==> src/rtl/vga_scan_driver.sv <==
// vga_scan_driver: raster-scan timing source with registered RGB/sync and a bouncing delt animation
//   clk, rst          pixel clock, synchronous active-high reset
//   anim_en           allows the delt update on the last pixel of a frame
//   hit_a, hit_b      painter hit flags, combinational from x/y/delt
//   x, y              current h/v counters, zero-extended to 11 bits
//   delt              animation offset, constant for a whole frame
//   hs, vs            active-low syncs, one cycle after x/y
//   r, g, b           pixel colour, one cycle after x/y
//   frame_start       high while x=0,y=0 is presented at the start of a frame
module vga_scan_driver #(
  parameter int H_ACTIVE = 640,
  parameter int H_FP = 16,
  parameter int H_SYNC = 96,
  parameter int H_BP = 48,
  parameter int V_ACTIVE = 480,
  parameter int V_FP = 10,
  parameter int V_SYNC = 2,
  parameter int V_BP = 33,
  parameter int DELT_MAX = 100,
  parameter int DELT_STEP = 2,
  parameter logic [8:0] FG = 9'b111_111_000,
  parameter logic [8:0] BG = 9'b000_000_011
) (
  input  logic        clk,
  input  logic        rst,
  input  logic        anim_en,
  input  logic        hit_a,
  input  logic        hit_b,
  output logic [10:0] x,
  output logic [10:0] y,
  output logic [10:0] delt,
  output logic        hs,
  output logic        vs,
  output logic [2:0]  r,
  output logic [2:0]  g,
  output logic [2:0]  b,
  output logic        frame_start
);
  localparam logic [10:0] HA = 11'(H_ACTIVE);
  localparam logic [10:0] HS0 = 11'(H_ACTIVE + H_FP);
  localparam logic [10:0] HS1 = 11'(H_ACTIVE + H_FP + H_SYNC);
  localparam logic [10:0] HM = 11'(H_ACTIVE + H_FP + H_SYNC + H_BP - 1);
  localparam logic [10:0] VA = 11'(V_ACTIVE);
  localparam logic [10:0] VS0 = 11'(V_ACTIVE + V_FP);
  localparam logic [10:0] VS1 = 11'(V_ACTIVE + V_FP + V_SYNC);
  localparam logic [10:0] VM = 11'(V_ACTIVE + V_FP + V_SYNC + V_BP - 1);
  localparam logic [10:0] DM = 11'(DELT_MAX);
  localparam logic [10:0] DS = 11'(DELT_STEP);
  logic [10:0] h_cnt, v_cnt, delt_n;
  logic [8:0] rgb, rgb_n;
  logic dir, dir_n, run, h_end, f_end, active, up_sat, dn_sat;
  assign x = h_cnt;
  assign y = v_cnt;
  assign {r, g, b} = rgb;
  always_comb begin
    h_end = h_cnt == HM;
    f_end = h_end && v_cnt == VM;
    active = h_cnt < HA && v_cnt < VA;
    rgb_n = !active ? 9'd0 : (hit_a | hit_b) ? FG : BG;
    up_sat = delt + DS >= DM;
    dn_sat = delt <= DS;
    delt_n = dir ? (dn_sat ? 11'd0 : delt - DS) : (up_sat ? DM : delt + DS);
    dir_n = dir ? !dn_sat : up_sat;
  end
  // run holds the counters at (0,0) for one extra cycle after reset so that
  // the origin is presented together with the frame_start pulse.
  always_ff @(posedge clk) begin
    if (rst) begin
      h_cnt <= 11'd0;
      v_cnt <= 11'd0;
      delt <= 11'd0;
      dir <= 1'b0;
      run <= 1'b0;
      frame_start <= 1'b0;
      hs <= 1'b1;
      vs <= 1'b1;
      rgb <= 9'd0;
    end else begin
      run <= 1'b1;
      frame_start <= !run || f_end;
      hs <= !(h_cnt >= HS0 && h_cnt < HS1);
      vs <= !(v_cnt >= VS0 && v_cnt < VS1);
      rgb <= rgb_n;
      if (run) begin
        h_cnt <= h_end ? 11'd0 : h_cnt + 11'd1;
        if (h_end) v_cnt <= f_end ? 11'd0 : v_cnt + 11'd1;
        if (f_end && anim_en) begin
          delt <= delt_n;
          dir <= dir_n;
        end
      end
    end
  end
endmodule

==> config.mk <==
export PLATFORM = asap7
export DESIGN_NAME = vga_scan_driver
export DESIGN_NICKNAME = d
export VERILOG_FILES = /design/src/rtl/vga_scan_driver.sv
export SDC_FILE = /design/constraint.sdc
export NUM_CORES = 1
export LEC_CHECK = 0
export ABC_AREA = 0
export BUFFER_PORTS_ARGS = -buffer_cell BUFx2_ASAP7_75t_R
export CAP_MARGIN = 10
export CORE_AREA = 1 1 9.1 9.3
export CORNER = WC
export CTS_BUF_LIST = BUFx16f_ASAP7_75t_R
export CTS_CLUSTER_SIZE = 20
export DETAILED_ROUTE_END_ITERATION = 8
export DIE_AREA = 0 0 10.1 10.3
export PLACE_DENSITY = 0.76
export SYNTH_ARGS = -nofsm -noshare
export SYNTH_HDL_FRONTEND = slang
export SYNTH_SLANG_ARGS = --single-unit
==> constraint.sdc <==
# times in ps, capacitances in fF
create_clock -name clk -period 480 [get_ports clk]
set_input_delay 144 -clock clk [delete_from_list [all_inputs] [get_ports clk]]
set_output_delay 144 -clock clk [all_outputs]
set_load 2 [all_outputs]
==> impl_metrics.toml, run 1 <==
[route]
drcViolationCount = 0
wire_per_inst_um = 1.60
vias_per_cell = 6.27
drt_pass1_iterations = 4
antenna_left = 0
wl_um = 613
drtIter0Drc = 36
via_count = 2402

[floorplanning]
die_area_um2 = 104
ios = 50
core-area_um2 = 65.2
die_w_um = 10.1
initial_utilization_pct = 48.9
die_y_um = 10.3
std_cell_rows = 30

[global_route]
grt_use_total_pct = 7.30
grt_overflow_total = 0
grt_pass1_wl_um = 993
grt_pass1_vias = 2267
grt_max_degree = 27

[sta]
maxSlewViolCount = 0
fin_skew_ps = 2.90
worst_slew_pin_slew_ps = 149
relSlewSlack_pct = 53.5
hold_slack_ps = 110
setup_tns_ps = 0
setup_viol = 0
fin_crit_sh_pct = 95.7
period_minus_slack_ps = 459
clock.fmax_mhz = 2180
grt_setup_unrepaired = "no"
report.final.hold_viol_count = 0

[power]
ir_worst_vdd_mv = 2.13
leakage_nw = 601
powerDensity_nw_per_um2 = 4430

[outcome]
status = "complete, no violations"

[critical_path]
crit_arrival_ps = 496
cp_data_required_time_ps = 517
path_class = "register to register"
slowest_delay_ps = 97
rrSetupSlack_ps = 21
critical_path.most_common_cell = "OR4x1"
crit_path_start_kind = "register"
worst_setup_path_end_kind = "register"
crit_chain = "OR5x1 > OR2x6 > OR4x1 > OR4x1 > XNOR2x1 > AND2x4"
critical_path.slowest_cell = "OR5x1"
cp_max_fo = 6

[yosys]
syn_area_per_cell_um2 = 0.120
async_flop_share_pct = 0
yosysMostFrequentCell = "INVx1"
synth_cell_types = 32
synth_top_area_share_pct = 35.7
synth_ff_type = "DFFHQNx1"
yosysTopAreaCell = "DFFHQNx1"
synth_cells = 265
ys_ff_latch = 39
synth_seq_area_share_pct = 35.7
synth.area.top_cells = "DFFHQNx1 36%, AND3x1 6.9%, INVx1 5.9%"
synthesis.area_um2 = 31.9
synth_common_cells = "43 x INVx1, 39 x DFFHQNx1, 25 x AND3x1"
yosys_warnings = 1

[cells_and_area]
num_antenna_cells = 0
area_delta_synth_final_pct = 22.2
final_nets = 328
layout-drive-gt1-share_pct = 41.5

[cts]
htreeDepth = 2
postCtsResizedCells = 0
numCtsBuffers = 5
cts_hold_buf = 0
clock-sinks = 39
clock_path_buffers = 2
cts_setup_buffers = 0
cts_tree = "built"
clockRootBuffer = "BUFx16f"
clock_latency_ps = 55
clkTransAtPathRegs_ps = 15

[flow_run]
drv_cap = 0

[placement]
dp_hpwl_um = 476
port-buffer-count = 47
place.gp.congestion = 0.534

[min_path]
hold_class = "register to register"
area by class of cell:
cell class,instances,area [um2]
fillers,374,26.2
multi-input cells,164,17.2
flip-flops and latches,39,11.4
repair buffers,67,4.90
inverters,44,1.94
well taps,60,1.75
clock buffers,5,1.60
clock inverters,2,0.117
tie cells,2,0.0875
cell usage in the layout (no fill, tap or decap):
cell      instances
BUFx2            66
INVx1            44
DFFHQNx1         39
AND3x1           25
AND2x2           16
OA21x2           15
OR3x1            12
AO21x1           12
XNOR2x2          10
NAND2x1           9
OAI21x1           9
OR4x1             9
AND4x1            7
NOR2x1            6
AOI21x1           5
OR2x2             5
BUFx16f           5
OR5x1             4
OA211x2           4
OR2x4             3
XNOR2x1           3
OR5x2             2
XOR2x2            2
TIELOx1           2
INVx2             1
OR2x6             1
AND5x1            1
AO31x2            1
AO32x1            1
NAND3x1           1
AND2x4            1
INVx3             1
BUFx3             1
per-layer routing:
| metal | vias to the layer above | global-route usage (%) | wire length, um |
|---|---|---|---|
| M7 | - | 0 | 0 |
| M6 | 0 | 0 | 0 |
| M5 | 0 | 2.70 | 24 |
| M4 | 29 | 2.63 | 64 |
| M3 | 128 | 14.5 | 295 |
| M2 | 1260 | 15.7 | 228 |
| M1 | 985 | - | - |
worst max-delay path, delay by kind of cell, from the launching register on:
family	cells	cell delay (ps)
AND/OR/NAND/NOR	5	337
flip-flops	1	79
XOR/XNOR	1	23
logic make-up after synthesis:
group / synth area share, %
buf+inv: 10.3
compound gates: 15.8
flops: 35.7
simple gates: 30.4
other cells: 0.137
xor+xnor: 7.69
metrics by stage:
stage	setup slack (ps)	cells	area [um2]	power (W)	util, %
floorplan	2.01	266	31.9	0.0000860	-
global placement	26.9	376	37.2	0.0000881	57.1
detailed placement	19.9	376	37.2	0.0000881	57.1
CTS	25.1	383	38.9	0.000174	59.8
global route	10.7	383	38.9	0.000176	59.8
finish	20.6	383	38.9	0.000173	59.8
where the power goes:
group           total [W]  internal (W)  leakage (nW)  switching, W
Clock           0.0000863     0.0000570          36.8     0.0000292
Sequential      0.0000778     0.0000773           102   0.000000326
Combinational  0.00000853    0.00000351           462    0.00000455
sequential cells by signal, summed over array words and instances, names as in the netlist:
signal	count
delt	10
x	11
y	11
vs	1
run	1
frame_start	1
dir	1
hs	1
rgb	2
final timing paths:
kind,startpoint,endpoint,cells after the start
worst max register to register,x[2],y[8],6
worst min-delay path,y[4],y[4],2
worst min register to register,y[4],y[4],2
worst max-delay path,x[2],y[8],6
No activity file was read; power rests on OpenSTA's default activity.
==> run 2: changes to the inputs <==
--- a/config.mk
+++ b/config.mk
@@ -8,13 +8,13 @@
 export ABC_AREA = 0
 export BUFFER_PORTS_ARGS = -buffer_cell BUFx2_ASAP7_75t_R
 export CAP_MARGIN = 10
-export CORE_AREA = 1 1 9.1 9.3
+export CORE_AREA = 1 1 8.4 8.6
 export CORNER = WC
 export CTS_BUF_LIST = BUFx16f_ASAP7_75t_R
 export CTS_CLUSTER_SIZE = 20
 export DETAILED_ROUTE_END_ITERATION = 8
-export DIE_AREA = 0 0 10.1 10.3
-export PLACE_DENSITY = 0.76
+export DIE_AREA = 0 0 9.4 9.6
+export PLACE_DENSITY = 0.86
 export SYNTH_ARGS = -nofsm -noshare
 export SYNTH_HDL_FRONTEND = slang
 export SYNTH_SLANG_ARGS = --single-unit
==> constraint.sdc (replaced) <==
# times in ps, capacitances in fF
create_clock -name clk -period 545 [get_ports clk]
set_input_delay 163.5 -clock clk [delete_from_list [all_inputs] [get_ports clk]]
set_output_delay 163.5 -clock clk [all_outputs]
set_load 2 [all_outputs]
==> run 2 against run 1 <==
Compared with the run above:
- critical path depth unchanged
- clock-buffer cell count unchanged
- setup slack improved by 34 ps
- sequential power is 12% lower
- combinational power fell by 12%
- core utilization rose by 11 points
- critical endpoint unchanged
==> impl_metrics.toml, run 2 (synthesized netlist as in run 1, its figures left out) <==
[outcome]
status = "complete, no violations"

[route]
antenna_left = 0
drcViolationCount = 0
drtIter0Drc = 45
wire_per_inst_um = 1.62
via_count = 2375
wl_um = 590
vias_per_cell = 6.51
drt_pass1_iterations = 4

[cts]
clock_path_buffers = 2
clock-sinks = 39
clockRootBuffer = "BUFx16f"
cts_setup_buffers = 0
cts_tree = "built"
clock_latency_ps = 56
htreeDepth = 2
clkTransAtPathRegs_ps = 15
numCtsBuffers = 5
postCtsResizedCells = 0
cts_hold_buf = 0

[critical_path]
crit_arrival_ps = 527
crit_chain = "OR5x1 > OR2x6 > OR4x1 > OR4x1 > XNOR2x1 > AND2x4"
slowest_delay_ps = 99
critical_path.slowest_cell = "OR5x1"
path_class = "register to register"
crit_buf_inv = 0
reg2reg_from = "x[3]"
critical_path.most_common_cell = "OR4x1"
cp_max_fo = 8
worst_setup_path_end_kind = "register"
crit_family = "simple AND/OR/NAND/NOR gates"
setup.worst_path.start = "x[3]"
crit_path_start_kind = "register"
cp_data_required_time_ps = 582

[power]
ir_worst_vdd_mv = 1.76
leakage_nw = 582
powerDensity_nw_per_um2 = 4050

[cells_and_area]
final_cell_mix = "53 x BUFx2, 43 x INVx1, 39 x DFFHQNx1, 25 x AND3x1, 16 x AND2x2"
instances_no_fill = 365
final_common_cell = "BUFx2"
area_delta_synth_final_pct = 18.9
multi_input_area_um2 = 17.2
post-route-util_pct = 70.8
n_fill_cell = 296
final_nets = 315
area.sequential_um2 = 11.4
num_antenna_cells = 0
layout-drive-gt1-share_pct = 39.5
fin_area_um2 = 37.9

[global_route]
grt.m3_usage_pct = 15.8
use_m4_pct = 3.33
globalRoutem2Util_pct = 19.0
grt_pass1_wl_um = 972
grt_use_total_pct = 8.42
grt_max_degree = 27
grt-busiest-layer = "M2"
grt_pass1_vias = 2169
grt_overflow_total = 0

[placement]
placed_cell_area_um2 = 36.1
dp.cells = 357
dp_hpwl_um = 442
port-buffer-count = 47
place.gp.congestion = 0.519

[flow_run]
drv_cap = 0

[floorplanning]
die_area_um2 = 90.2
die_y_um = 9.60
std_cell_rows = 27
initial_utilization_pct = 59.5
die_w_um = 9.40
ios = 50
core-area_um2 = 53.5

[sta]
clock.fmax_mhz = 2040
worst_slew_pin_slew_ps = 153
setup_viol = 0
fin_skew_ps = 3.19
period_minus_slack_ps = 490
setup_tns_ps = 0
report.final.hold_viol_count = 0
relSlewSlack_pct = 52.3
fin_crit_sh_pct = 89.9
maxSlewViolCount = 0
grt_setup_unrepaired = "no"

[min_path]
min_from = "y[4]"
hold_class = "register to register"
[run 2: changes by cell type in the layout (fill, tap and decap cells not counted), sizes merged]
cell,change
INV,+1
BUF,-13
[run 2: layout make-up]
cell class              instances  share of cell area, %
well taps                      54                   4.16
clock buffers                   5                   4.23
clock inverters                 3                  0.500
inverters                      44                   5.12
repair buffers                 54                   10.4
multi-input cells             164                   45.3
tie cells                       2                  0.231
flip-flops and latches         39                   30.0
[run 2: power by group]
group          switching (W)  internal, W
clock              0.0000269    0.0000507
combinational     0.00000400   0.00000309
sequential       0.000000288    0.0000681
[run 2: layer usage]
layer / part of all wire (%) / vias to the layer above / routed length, um
M2: 37 / 1233 / 220
M7: 0 / - / 0
M1: - / 960 / -
M3: 47 / 154 / 277
M4: 12 / 28 / 70
M6: 0 / 0 / 0
M5: 3.6 / 0 / 21
[run 2: worst min-delay path: cells and delay by family, from the launching register on]
family | cells | cell delay (ps)
DFF | 1 | 86
and+or+nand+nor | 1 | 23
AOI/OAI and AO/OA | 1 | 17
[run 2: final timing paths]
kind,cells after the start,slack [ps],end
max,6,55,y[8]
min,2,107,y[4]
max reg2reg,6,55,y[8]
min reg2reg,2,107,y[4]
[run 2: per-stage QoR]
step / setup slack, ps / hold slack [ps] / total power, W
global route: 46.1 / 110 / 0.000157
floorplan: 64.7 / 102 / 0.0000758
finish: 55.0 / 107 / 0.000154
CTS: 57.9 / 108 / 0.000154
detailed placement: 55.0 / 107 / 0.0000776
global placement: 62.5 / 105 / 0.0000775
==> run 3: changes to the inputs <==
--- a/config.mk
+++ b/config.mk
@@ -8,13 +8,13 @@
 export ABC_AREA = 0
 export BUFFER_PORTS_ARGS = -buffer_cell BUFx2_ASAP7_75t_R
 export CAP_MARGIN = 10
-export CORE_AREA = 1 1 8.4 8.6
+export CORE_AREA = 1 1 8.7 8.9
 export CORNER = WC
 export CTS_BUF_LIST = BUFx16f_ASAP7_75t_R
 export CTS_CLUSTER_SIZE = 20
 export DETAILED_ROUTE_END_ITERATION = 8
-export DIE_AREA = 0 0 9.4 9.6
-export PLACE_DENSITY = 0.86
+export DIE_AREA = 0 0 9.7 9.9
+export PLACE_DENSITY = 0.8
 export SYNTH_ARGS = -nofsm -noshare
 export SYNTH_HDL_FRONTEND = slang
 export SYNTH_SLANG_ARGS = --single-unit
==> constraint.sdc (replaced) <==
# times in ps, capacitances in fF
create_clock -name clk -period 550 [get_ports clk]
set_input_delay 165 -clock clk [delete_from_list [all_inputs] [get_ports clk]]
set_output_delay 165 -clock clk [all_outputs]
set_load 2 [all_outputs]
==> run 3 against run 2 <==
Compared with the run above:
- setup slack better by 2.0 ps
- global-route usage shrank 1.0 points
- cell area decreased by 0.12%
- first-iteration DRC count is 53% higher
- sequential power decreased by 0.7%
- combinational power decreased by 5.0%
- highest routed layer unchanged
- non-clock buffer count is 2 lower
- worst hold slack better by 0.26 ps
- critical path depth is the same
- maximum frequency is 0.61% lower
- power grew 0.47%
==> impl_metrics.toml, run 3 (synthesized netlist as in run 1, its figures left out) <==
[critical_path]
crit_family = "simple AND/OR/NAND/NOR gates"
crit_arrival_ps = 530
rr_endpoint = "y[8]"
rrSetupSlack_ps = 57
crit_chain = "OR5x1 > OR2x6 > OR4x1 > OR4x1 > XNOR2x1 > AND2x4"
crit_buf_inv = 0
path_class = "register to register"
cp_max_fo = 8
critical_path.most_common_cell = "OR4x1"
critical_path.slowest_cell = "OR5x1"
crit_path_start_kind = "register"
cp_data_required_time_ps = 587
worst_setup_path_end_kind = "register"
slowest_delay_ps = 101
worstRegToRegCells = 6
reg2reg_from = "x[2]"

[floorplanning]
ios = 50
initial_utilization_pct = 55.0
std_cell_rows = 28
die_w_um = 9.70
die_y_um = 9.90
core-area_um2 = 58.0
die_area_um2 = 96.0

[global_route]
grt_use_total_pct = 7.43
globalRoutem2Util_pct = 17.5
grt-busiest-layer = "M2"
grt.m3_usage_pct = 14.0
grt_max_degree = 27
grt_pass1_vias = 2089
grt_pass1_wl_um = 929
use_m4_pct = 2.23
grt_overflow_total = 0

[power]
leakage_nw = 580
powerDensity_nw_per_um2 = 4080
ir_worst_vdd_mv = 1.47

[outcome]
status = "complete, no violations"

[sta]
fin_skew_ps = 3.21
setup_tns_ps = 0
clock.fmax_mhz = 2030
setup_viol = 0
maxSlewViolCount = 0
fin_crit_sh_pct = 89.6
setup_slack_ps = 57.0
grt_setup_unrepaired = "no"
worst_slew_pin_slew_ps = 150
period_minus_slack_ps = 493
report.final.hold_viol_count = 0
relSlewSlack_pct = 53.0
hold_slack_ps = 108

[cells_and_area]
final_common_cell = "BUFx2"
n_fill_cell = 316
fin_area_um2 = 37.8
num_antenna_cells = 0
final_cell_mix = "51 x BUFx2, 43 x INVx1, 39 x DFFHQNx1, 25 x AND3x1, 16 x AND2x2"
area_delta_synth_final_pct = 18.8
layout-drive-gt1-share_pct = 39.2
final_nets = 313
post-route-util_pct = 65.3

[min_path]
hold_class = "register to register"
whs_path_depth = 2
min_from = "y[2]"
whs_endpoint = "y[2]"

[route]
drcViolationCount = 0
drt_pass1_iterations = 4
drtIter0Drc = 69
wire_per_inst_um = 1.58
vias_per_cell = 6.44
wl_um = 576
via_count = 2350
antenna_left = 0

[placement]
port-buffer-count = 47
dp_hpwl_um = 439
place.gp.congestion = 0.528
placed_cell_area_um2 = 36.0
dp_slack_ps = 55.9

[cts]
clock_latency_ps = 56
clock-sinks = 39
numCtsBuffers = 5
postCtsResizedCells = 0
clockRootBuffer = "BUFx16f"
cts_hold_buf = 0
clock_path_buffers = 2
cts_tree = "built"
cts_setup_buffers = 0
htreeDepth = 2
clkTransAtPathRegs_ps = 16

[flow_run]
drv_cap = 0
-- run 3: metal layers --
metal,routed length (um),share of wire (%)
M2,235,41
M3,269,47
M4,52,9.0
M5,18,3.1
M6,0,0
M7,0,0
-- run 3: final cells by class --
class	count	area [um2]	area share, %
inverters	44	1.94	5.12
well taps	56	1.63	4.31
tie cells	2	0.0875	0.231
clock buffers	5	1.60	4.24
repair buffers	52	3.81	10.1
clock inverters	3	0.233	0.616
flip-flops and latches	39	11.4	30.0
multi-input cells	164	17.2	45.4
-- run 3: where the power goes --
part,internal (W),total [W],switching [W],leakage [nW]
logic,0.00000294,0.00000715,0.00000377,440
registers,0.0000674,0.0000680,0.000000432,102
clock network,0.0000509,0.0000792,0.0000283,38.9
total,0.000121,0.000154,0.0000325,580
-- run 3: worst max path at each step --
stage	startpoint	endpoint	slack [ps]	cells after the start
after floorplan	x[0]	y[8]	70	7
final	x[2]	y[8]	57	6
after detailed placement	x[2]	y[8]	56	6
after global placement	x[2]	y[8]	61	6
after global routing	x[1]	y[8]	44	6
after CTS	x[2]	y[8]	58	6
-- run 3: worst register-to-register path: stages (launching register included) --
cell      delay [ps]
DFFHQNx1          97
OR5x1            101
OR2x6             55
OR4x1             93
OR4x1             75
XNOR2x1           24
AND2x4            31
-- run 3: through the flow --
step / power [W] / instances
3_3_place_gp: 0.0000767 / 357
2_1_floorplan: 0.0000751 / 266
4_1_cts: 0.000155 / 365
6_report: 0.000154 / 365
3_5_place_dp: 0.0000768 / 357
5_1_grt: 0.000157 / 365
